**src/rtl/if_id_stage.sv**
```systemverilog
// Instruction-fetch stage with IF/ID pipeline register for the pipelined MIPS core.
// Owns the PC, handles stall/flush/redirect and halts fetch past the populated store.
module if_id_stage #(
    parameter logic [31:0] RESET_PC   = 32'h0000_0000,
    parameter int          INST_WORDS = 60
) (
    input  logic        clk,
    input  logic        reset,
    input  logic        stall_i,
    input  logic        flush_i,
    input  logic        redirect_i,
    input  logic [31:0] redirect_pc,
    output logic [31:0] imem_addr,
    input  logic [31:0] imem_data,
    output logic [31:0] ifid_inst,
    output logic [31:0] ifid_pc,
    output logic [31:0] ifid_pc4,
    output logic        ifid_valid,
    output logic        halted,
    output logic [31:0] fetch_count
);

    localparam logic [0:0]  ST_RUN   = 1'b0;
    localparam logic [0:0]  ST_HALT  = 1'b1;
    localparam logic [31:0] PC_LIMIT = 32'(INST_WORDS * 4);
    localparam logic [31:0] NOP      = 32'h0000_0000;

    logic [0:0]  state_q, state_d;
    logic [31:0] pc_q, pc_d;
    logic [31:0] inst_q, inst_d;
    logic [31:0] ifid_pc_q, ifid_pc_d;
    logic [31:0] ifid_pc4_q, ifid_pc4_d;
    logic        valid_q, valid_d;
    logic [31:0] count_q, count_d;
    logic [31:0] pc_plus4;

    // Low address bits of a redirect target are discarded on purpose.
    logic unused_redirect_bits;
    assign unused_redirect_bits = &{1'b0, redirect_pc[1:0]};

    assign pc_plus4 = pc_q + 32'd4;

    // Rules are evaluated in strict priority; a bubble keeps ifid_pc/ifid_pc4.
    always_comb begin
        // NOTE: every next-state signal gets a hold default first so no latch is inferred.
        state_d    = state_q;
        pc_d       = pc_q;
        inst_d     = inst_q;
        ifid_pc_d  = ifid_pc_q;
        ifid_pc4_d = ifid_pc4_q;
        valid_d    = valid_q;
        count_d    = count_q;

        if (redirect_i) begin
            pc_d    = {redirect_pc[31:2], 2'b00};
            inst_d  = NOP;
            valid_d = 1'b0;
            state_d = ST_RUN;
        end else if (state_q == ST_HALT) begin
            inst_d  = NOP;
            valid_d = 1'b0;
        end else if (pc_q >= PC_LIMIT) begin
            inst_d  = NOP;
            valid_d = 1'b0;
            state_d = ST_HALT;
        end else if (stall_i && flush_i) begin
            inst_d  = NOP;
            valid_d = 1'b0;
        end else if (stall_i) begin
            // PC and IF/ID both hold, valid bit included.
        end else if (flush_i) begin
            pc_d    = pc_plus4;
            inst_d  = NOP;
            valid_d = 1'b0;
        end else begin
            inst_d     = imem_data;
            ifid_pc_d  = pc_q;
            ifid_pc4_d = pc_plus4;
            valid_d    = 1'b1;
            pc_d       = pc_plus4;
            count_d    = count_q + 32'd1;
        end
    end

    always_ff @(posedge clk or posedge reset) begin
        if (reset) begin
            state_q    <= ST_RUN;
            pc_q       <= RESET_PC;
            inst_q     <= NOP;
            ifid_pc_q  <= 32'h0;
            ifid_pc4_q <= 32'h0;
            valid_q    <= 1'b0;
            count_q    <= 32'h0;
        end else begin
            // NOTE: sequential state uses non-blocking assignments so all registers update together.
            state_q    <= state_d;
            pc_q       <= pc_d;
            inst_q     <= inst_d;
            ifid_pc_q  <= ifid_pc_d;
            ifid_pc4_q <= ifid_pc4_d;
            valid_q    <= valid_d;
            count_q    <= count_d;
        end
    end

    assign imem_addr   = pc_q;
    assign ifid_inst   = inst_q;
    assign ifid_pc     = ifid_pc_q;
    assign ifid_pc4    = ifid_pc4_q;
    assign ifid_valid  = valid_q;
    assign halted      = (state_q == ST_HALT);
    assign fetch_count = count_q;

endmodule

```
**config.mk**
```make
export PLATFORM = ihp-sg13g2
export DESIGN_NAME = if_id_stage
export DESIGN_NICKNAME = d
export VERILOG_FILES = /design/src/rtl/if_id_stage.sv
export SDC_FILE = /design/constraint.sdc
export NUM_CORES = 1
export LEC_CHECK = 0
export BUFFER_PORTS_ARGS = -buffer_cell sg13g2_buf_2
export CAP_MARGIN = 20
export CORE_UTILIZATION = 30
export DETAILED_ROUTE_END_ITERATION = 10
export GPL_TIMING_DRIVEN = 0
export SLEW_MARGIN = 20
export SYNTH_ARGS = -nofsm -noshare
export SYNTH_HDL_FRONTEND = slang
export SYNTH_SLANG_ARGS = --single-unit
```
**constraint.sdc**
```tcl
create_clock -name clk -period 2.9 [get_ports clk]
set_clock_uncertainty 0.15 [all_clocks]
set_input_delay 0.145 -clock clk [delete_from_list [all_inputs] [get_ports clk]]
set_output_delay 0.145 -clock clk [all_outputs]
set_load 0.02 [all_outputs]
```
==> results.md, run 1 <==
- CTS buffer count: around 50
- Total number of vias: around 5000
- Instance count of the mapped netlist: around 540
- Metal2 Usage GRT: ~17%
- Run status: finished, violations left
- Ratio of cells with drive above 1 in the final layout: approximately a third
- Sequential share of the synthesized area: 66.3%
- Setup TNS: 0 ns
- Final instance area: around 0.017 mm2
- Worst VDD drop: 2830 uV
- GP Congestion: roughly 0.56
- DRC errors left: 0
- WS Path Type: flip-flop to flip-flop
- Fin cells: roughly 940
- Crit path largest cell delay: 0.20 ns
- Post-CTS resize count: 0
- Drt initial violations: 251
- Post-CTS Hold Fix Bufs: 67
- Fin. Hold Viols: 0
- Via density: roughly 5.4
- Cell taking the most area after synthesis: dfrbpq_1
- Max_slew headroom: 78.8%
- Port bufs: 221
- First-pass GRT wire length: 42600 um
- Die ar.: approximately 0.053 mm2
- Placed Area: ~0.014 mm2
- Critical-path cell list: buf_2, nand4_1, nand4_1, buf_4, buf_1, or4_1, buf_4, buf_1, buf_4, buf_1, buf_2, buf_1, and2_1
- TAP cells: 0
- Crit. End Element: flip-flop
- Leak: 1450 nW
- DRT Pass-1 Iters: 4
- Most frequent cell after synthesis: dfrbpq_1
- Pre-CTS setup slack: 0.460 ns
- Root buf cell: buf_8
- Post-Syn Area: roughly 0.012 mm2
- Yosys warning count: 1
- # diodes: 0
- Clk sinks: between 150 and 200
- Synthesis-stage register bit count: 156
- Die width: roughly 230 um
- Fillers: roughly 2200
- Rows: 51
- Worst-Margin Slew: roughly 0.53 ns
- Setup ws final: around 0.57 ns
- Clk Latency, worst-skew pair: between 0.3 and 0.4 ns
- Top_reg_cell synth: dfrbpq_1
- Failing checks: max-fanout violations
- WL final: approximately 28000 um
- Fmax: 429 MHz
- DR WL/cell: just over 30 um
- Routing usage on Metal3: a little under an eighth
- Top Usage Layer GRT: Metal2
- Synth cell types: 29
- Fin crit share: roughly 80%
- Metal4 GRT Util: 0%
- WP data required: about 3.0 ns
- RSZ-0062 raised after global routing: false
- Ports: approximately 230
- CTS tree: done
- Max cap viols: 0
- H-tree Lvls: 5
- Kind of start point of the critical path: flip-flop
- Congestion Overflow GR: 0
- Cell Pwr Density: roughly 340 mW/mm2
- Hold Path Class: input port to flip-flop
- Final setup fails: 0
- Vias in the first global route: roughly 5500
- Routed Antenna Nets: 0
- Postcts setup bufs: 0
- Hpwl dp: 21500 um
- Post-synth top cells: dfrbpq_1 (156), and2_1 (49), nor2_1 (43)
- Avg Cell Area, Syn: between 20 and 25 um2
- Crit path max-delay cell type: buf_1
- Worst Path Max Fanout: 8
- Initial Util: between 30% and 40%
- Top cells by area, synth: dfrbpq_1 (66%), mux2_1 (4.1%), and2_1 (3.9%)
- Area share of the largest cell type after synthesis: about 66%
- GRT Total Usage: around 7.0%
- Initial antenna violation count: 0
- Longest Clk Path Bufs: 3
- Tmin final: roughly 2.3 ns
- Crit path DAT: about 2.4 ns
- Core Area: 0.0377 mm2
- Max-fanout violation count: 1
- Slew Viols, Final: 0
- Layout area overhead: 43.9%
- Util after Layout: between 40 and 50%
- Die Y: roughly 230 um
- Largest net degree at the start of global routing: 17
- Nets@finish: ~1000
- DP Cell Count: a little over 800
- Worst-path clk slew: around 0.030 ns
- Most used cell, CP: buf_1
-- worst paths after layout --
| kind | from | to | cells past startpoint | slack (ns) |
|---|---|---|---|---|
| worst max-delay path | imem_addr[4] | ifid_pc4[31] | 13 | 0.57 |
| worst min-delay path | flush_i | fetch_count[2] | 5 | 0.11 |
| worst max register to register | imem_addr[4] | ifid_pc4[31] | 13 | 0.57 |
| worst min register to register | ifid_pc4[12] | ifid_pc4[12] | 1 | 0.12 |
| max in group asynchronous | reset | imem_addr[8] | 7 | 1.61 |
| min in group asynchronous | reset | ifid_pc[3] | 4 | 0.19 |
-- flip-flops by register name, summed over array words and instances (netlist names) --
signal	count
ifid_valid	1
imem_addr	30
ifid_pc4	30
ifid_pc	30
halted	1
fetch_count	32
ifid_inst	32
-- per-stage QoR --
| stage | power (mW) | hold WS (ns) |
|---|---|---|
| after floorplan | 3.14 | 0.0944 |
| after global placement | 3.24 | 0.113 |
| after detailed placement | 3.25 | 0.114 |
| after CTS | 5.68 | 0.0785 |
| after global routing | 5.81 | 0.120 |
| final | 5.64 | 0.114 |
-- power by group --
part	internal (mW)	total, mW	switching, mW
logic	0.155	0.298	0.143
registers	2.95	2.98	0.0294
clock network	1.64	2.36	0.722
total	4.75	5.64	0.895
-- placed cells by master (no fill, tap or decap), drive strengths merged --
| cell | n |
|---|---|
| dfrbpq | 156 |
| nor4 | 15 |
| and2 | 49 |
| a22oi | 1 |
| dlygate4sd3 | 67 |
| nand3 | 17 |
| xor2 | 14 |
| nor3 | 13 |
| nor2b | 32 |
| o21ai | 13 |
| tielo | 6 |
| or3 | 1 |
| inv | 16 |
| nand4 | 11 |
| and3 | 1 |
| or4 | 1 |
| xnor2 | 28 |
| nor2 | 43 |
| or2 | 2 |
| nand2 | 26 |
| buf | 363 |
| mux2 | 28 |
| nand2b | 1 |
| a21oi | 33 |
-- routing by layer --
layer	wire length, um	up-vias	share of wire (%)
Metal4	110	0	0.39
Metal3	12800	26	45
Metal5	0	-	0
Metal2	15600	2305	55
Metal1	-	2687	-
-- logic make-up (layout without fill, tap and decap cells) --
logic type             count (synthesis)  after routing  synth area share (%)
other                                  1              6                0.0630
buffers and inverters                 50            446                  3.54
XOR/XNOR                              42             42                  5.29
AO/OA/AOI/OAI                         47             47                  3.71
flip-flops                           156            156                  66.3
AND/OR/NAND/NOR                      212            212                  16.7
multiplexers                          28             28                  4.44
-- worst max-delay path: cells and delay by family, from the launching register on --
family / cells / cell delay, ns
buffers and inverters: 9 / 1.33
AND/OR/NAND/NOR: 4 / 0.52
flip-flops: 1 / 0.18
-- cell type report --
type / count / area (um2) / share of cell area, %
sequential: 156 / 7640 / 46.1
timing repair buffer: 343 / 3500 / 21.1
multi-input combinational: 329 / 3470 / 20.9
clock buffer: 49 / 1500 / 9.07
buffer: 38 / 343 / 2.07
inverter: 12 / 67.1 / 0.405
tie: 6 / 43.5 / 0.262
clock inverter: 4 / 21.8 / 0.131
Note: power is estimated with default switching activity, not from simulation.
==> run 2: changes to the inputs <==
==> constraint.sdc (replaced) <==
create_clock -name clk -period 2.35 [get_ports clk]
set_clock_uncertainty 0.15 [all_clocks]
set_input_delay 0.1175 -clock clk [delete_from_list [all_inputs] [get_ports clk]]
set_output_delay 0.1175 -clock clk [all_outputs]
set_load 0.02 [all_outputs]
==> results.md, run 2 (synthesis results as in run 1) <==
- Run status: finished, violations left
- Failing checks: max-fanout violations
- Port bufs: 221 (unchanged)
- Fin crit share: 90.6% (+10 points)
- Slew Viols, Final: 0 (unchanged)
- Largest net degree at the start of global routing: 17 (unchanged)
- Crit path DAT: 2.22 ns (-0.21 ns)
- Buf+Inv Stages, Crit Path: 9 (unchanged)
- GP Congestion: 0.558 (unchanged)
- # diodes: 0 (unchanged)
- Fmax: 469 MHz (+9.6%)
- WP data required: 2.44 ns (-0.55 ns)
- Worst-Margin Slew: 0.531 ns (-0.000560 ns)
- Int Pwr: 5.86 mW (+23%)
- Cell Pwr Density: 419 mW/mm2 (+23%)
- Util after Layout: 44.1% (about the same)
- Most frequent cells in the layout: buf_2 (232), dfrbpq_1 (156), buf_1 (76)
- Reg-to-reg critical path endpoint: ifid_pc4[31]
- Worst Path Max Fanout: 8 (unchanged)
- RSZ-0062 raised after global routing: false
- Postcts setup bufs: 0 (unchanged)
- Min-delay src: flush_i
- Drt initial violations: 243 (-3.2%)
- WS Path Type: flip-flop to flip-flop
- Most used cell, CP: buf_2
- Die width: 231 um (unchanged)
- TAP cells: 0 (unchanged)
- Max-fanout violation count: 1 (unchanged)
- Top delay family on crit path: buffers and inverters
- Top Usage Layer GRT: Metal2
- Routing usage on Metal3: 11.4% (unchanged)
- Via density: 5.34 (-0.26%)
- DR WL/cell: 30.4 um (about the same)
- H-tree Lvls: 5 (unchanged)
- Hold EP: fetch_count[2]
- R2R Path Start: imem_addr[4]
- DRT Pass-1 Iters: 4 (unchanged)
- Vias in the first global route: 5547 (+0.036%)
- Metal4 GRT Util: 0% (unchanged)
- Crit path largest cell delay: 0.18 ns (-0.02 ns)
- First-pass GRT wire length: 42600 um (about the same)
- Max cap viols: 0 (unchanged)
- Fin. Hold Viols: 0 (unchanged)
- Longest Clk Path Bufs: 3 (unchanged)
- Crit path max-delay cell type: dfrbpq_1
- Worst VDD drop: 7180 uV (+150%)
- Die ar.: 0.0534 mm2 (unchanged)
- Metal2 Usage GRT: 17.4% (about the same)
- Nets@finish: 1004 (unchanged)
- Crit. End Element: flip-flop
- Hold Path Class: input port to flip-flop
- Layout area overhead: 44.0% (about the same)
- Hpwl dp: 21500 um (unchanged)
- Initial Util: 30.6% (unchanged)
- Root buf cell: buf_8
- Commonest non-fill, non-tap cell in the layout: buf_2
- Sw Ratio: 15.8% (-0.032 points)
- Worst Reg-to-Reg Cells: 13 (unchanged)
- Tmin final: 2.13 ns (-0.203 ns)
- Hold Path Depth: 5 (unchanged)
- Clk Latency, worst-skew pair: 0.36 ns (about the same)
- Worst-path clk slew: 0.03 ns (about the same)
- Ratio of cells with drive above 1 in the final layout: 31.7% (+0.32 points)
- CTS buffer count: 49 (unchanged)
- Reg2reg setup slack: 0.22 ns (-0.35 ns)
- Logic pwr share: 5.3% (about the same)
- GRT Total Usage: 7.04% (about the same)
- Max_slew headroom: 78.8% (about the same)
- Clk sinks: 156 (unchanged)
- Critical-path cell list: buf_2, nand4_1, nand4_1, buf_4, buf_1, or4_1, buf_4, buf_2, buf_4, buf_2, buf_2, buf_1, and2_1
- Final setup fails: 0 (unchanged)
- Sequential power share: 52.9% (about the same)
- Congestion Overflow GR: 0 (unchanged)
- Total number of vias: 5005 (-0.26%)
- WL final: 28400 um (about the same)
- CTS tree: done
- Ports: 231 (unchanged)
- DRC errors left: 0 (unchanged)
- Core Area: 0.0377 mm2 (unchanged)
- Tot Pwr: 6.96 mW (+23%)
- Clk pwr share: 41.8% (about the same)
- Switching Power: 1.10 mW (+23%)
- Rows: 51 (unchanged)
- Initial antenna violation count: 0 (unchanged)
- Routed Antenna Nets: 0 (unchanged)
- Die Y: 231 um (unchanged)
- Leak: 1450 nW (about the same)
- Kind of start point of the critical path: flip-flop
==> run 2: final cells by class <==
| class | instances | area (um2) |
|---|---|---|
| fillers | 2187 | 21100 |
| flip-flops and latches | 156 | 7640 |
| repair buffers | 343 | 3500 |
| multi-input cells | 329 | 3470 |
| clock buffers | 49 | 1500 |
| plain buffers | 38 | 343 |
| inverters | 12 | 67.1 |
| tie cells | 6 | 43.5 |
| clock inverters | 4 | 21.8 |
==> run 2: through the flow <==
| stage | area [um2] | hold WS, ns | cells | worst slack [ns] | TNS, ns |
|---|---|---|---|---|---|
| after floorplan | 11600 | 0.0669 | 541 | 0.520 | 0 |
| after global placement | 13600 | 0.113 | 762 | -0.153 | -12.72 |
| after detailed placement | 14000 | 0.114 | 817 | -0.0899 | -1.11 |
| after CTS | 16600 | 0.0510 | 937 | 0.0300 | 0 |
| after global routing | 16600 | 0.0923 | 937 | 0.0193 | 0 |
| final | 16600 | 0.0694 | 937 | 0.220 | 0 |
==> run 2: power by group through the flow <==
stage          logic [mW]  clock network [mW]  registers (mW)
2_1_floorplan       0.123                   0            3.75
3_3_place_gp        0.277                   0            3.72
3_5_place_dp        0.298                   0            3.71
4_1_cts             0.370                2.96            3.68
5_1_grt             0.398                3.08            3.69
6_report            0.368                2.91            3.68
==> run 2: worst register-to-register path, delay by kind of cell, from the launching register on <==
kind          cells  stage delay, ns
buf+inv           9            1.16
flops             1            0.18
simple gates      4            0.52
==> run 2: how the worst max path moves through the flow <==
| stage | from | end | slack (ns) | cells after the start |
|---|---|---|---|---|
| after floorplan | reset | fetch_count[0] | 0.52 | 1 |
| after global placement | reset | ifid_inst[3] | -0.15 | 2 |
| after detailed placement | imem_addr[7] | ifid_pc4[11] | -0.09 | 12 |
| after CTS | imem_addr[7] | ifid_pc4[11] | 0.03 | 12 |
| after global routing | imem_addr[7] | ifid_pc4[31] | 0.02 | 12 |
| final | imem_addr[4] | ifid_pc4[31] | 0.22 | 13 |
==> run 2: routing by layer <==
| layer | up-vias | wire length, um |
|---|---|---|
| Metal2 | 2286 | 15400 |
| Metal4 | 0 | 216 |
| Metal1 | 2687 | - |
| Metal5 | - | 0 |
| Metal3 | 32 | 12800 |
==> run 2: what timing repair did <==
| action | 4_1_cts | 5_1_grt |
|---|---|---|
| setup endpoints to repair | 23 | 24 |
| pin swaps | 1 | 1 |
| endpoints found under the hold margin | 65 | 0 |
| gates resized for setup | 1 | 2 |
| hold buffers | 67 | 0 |
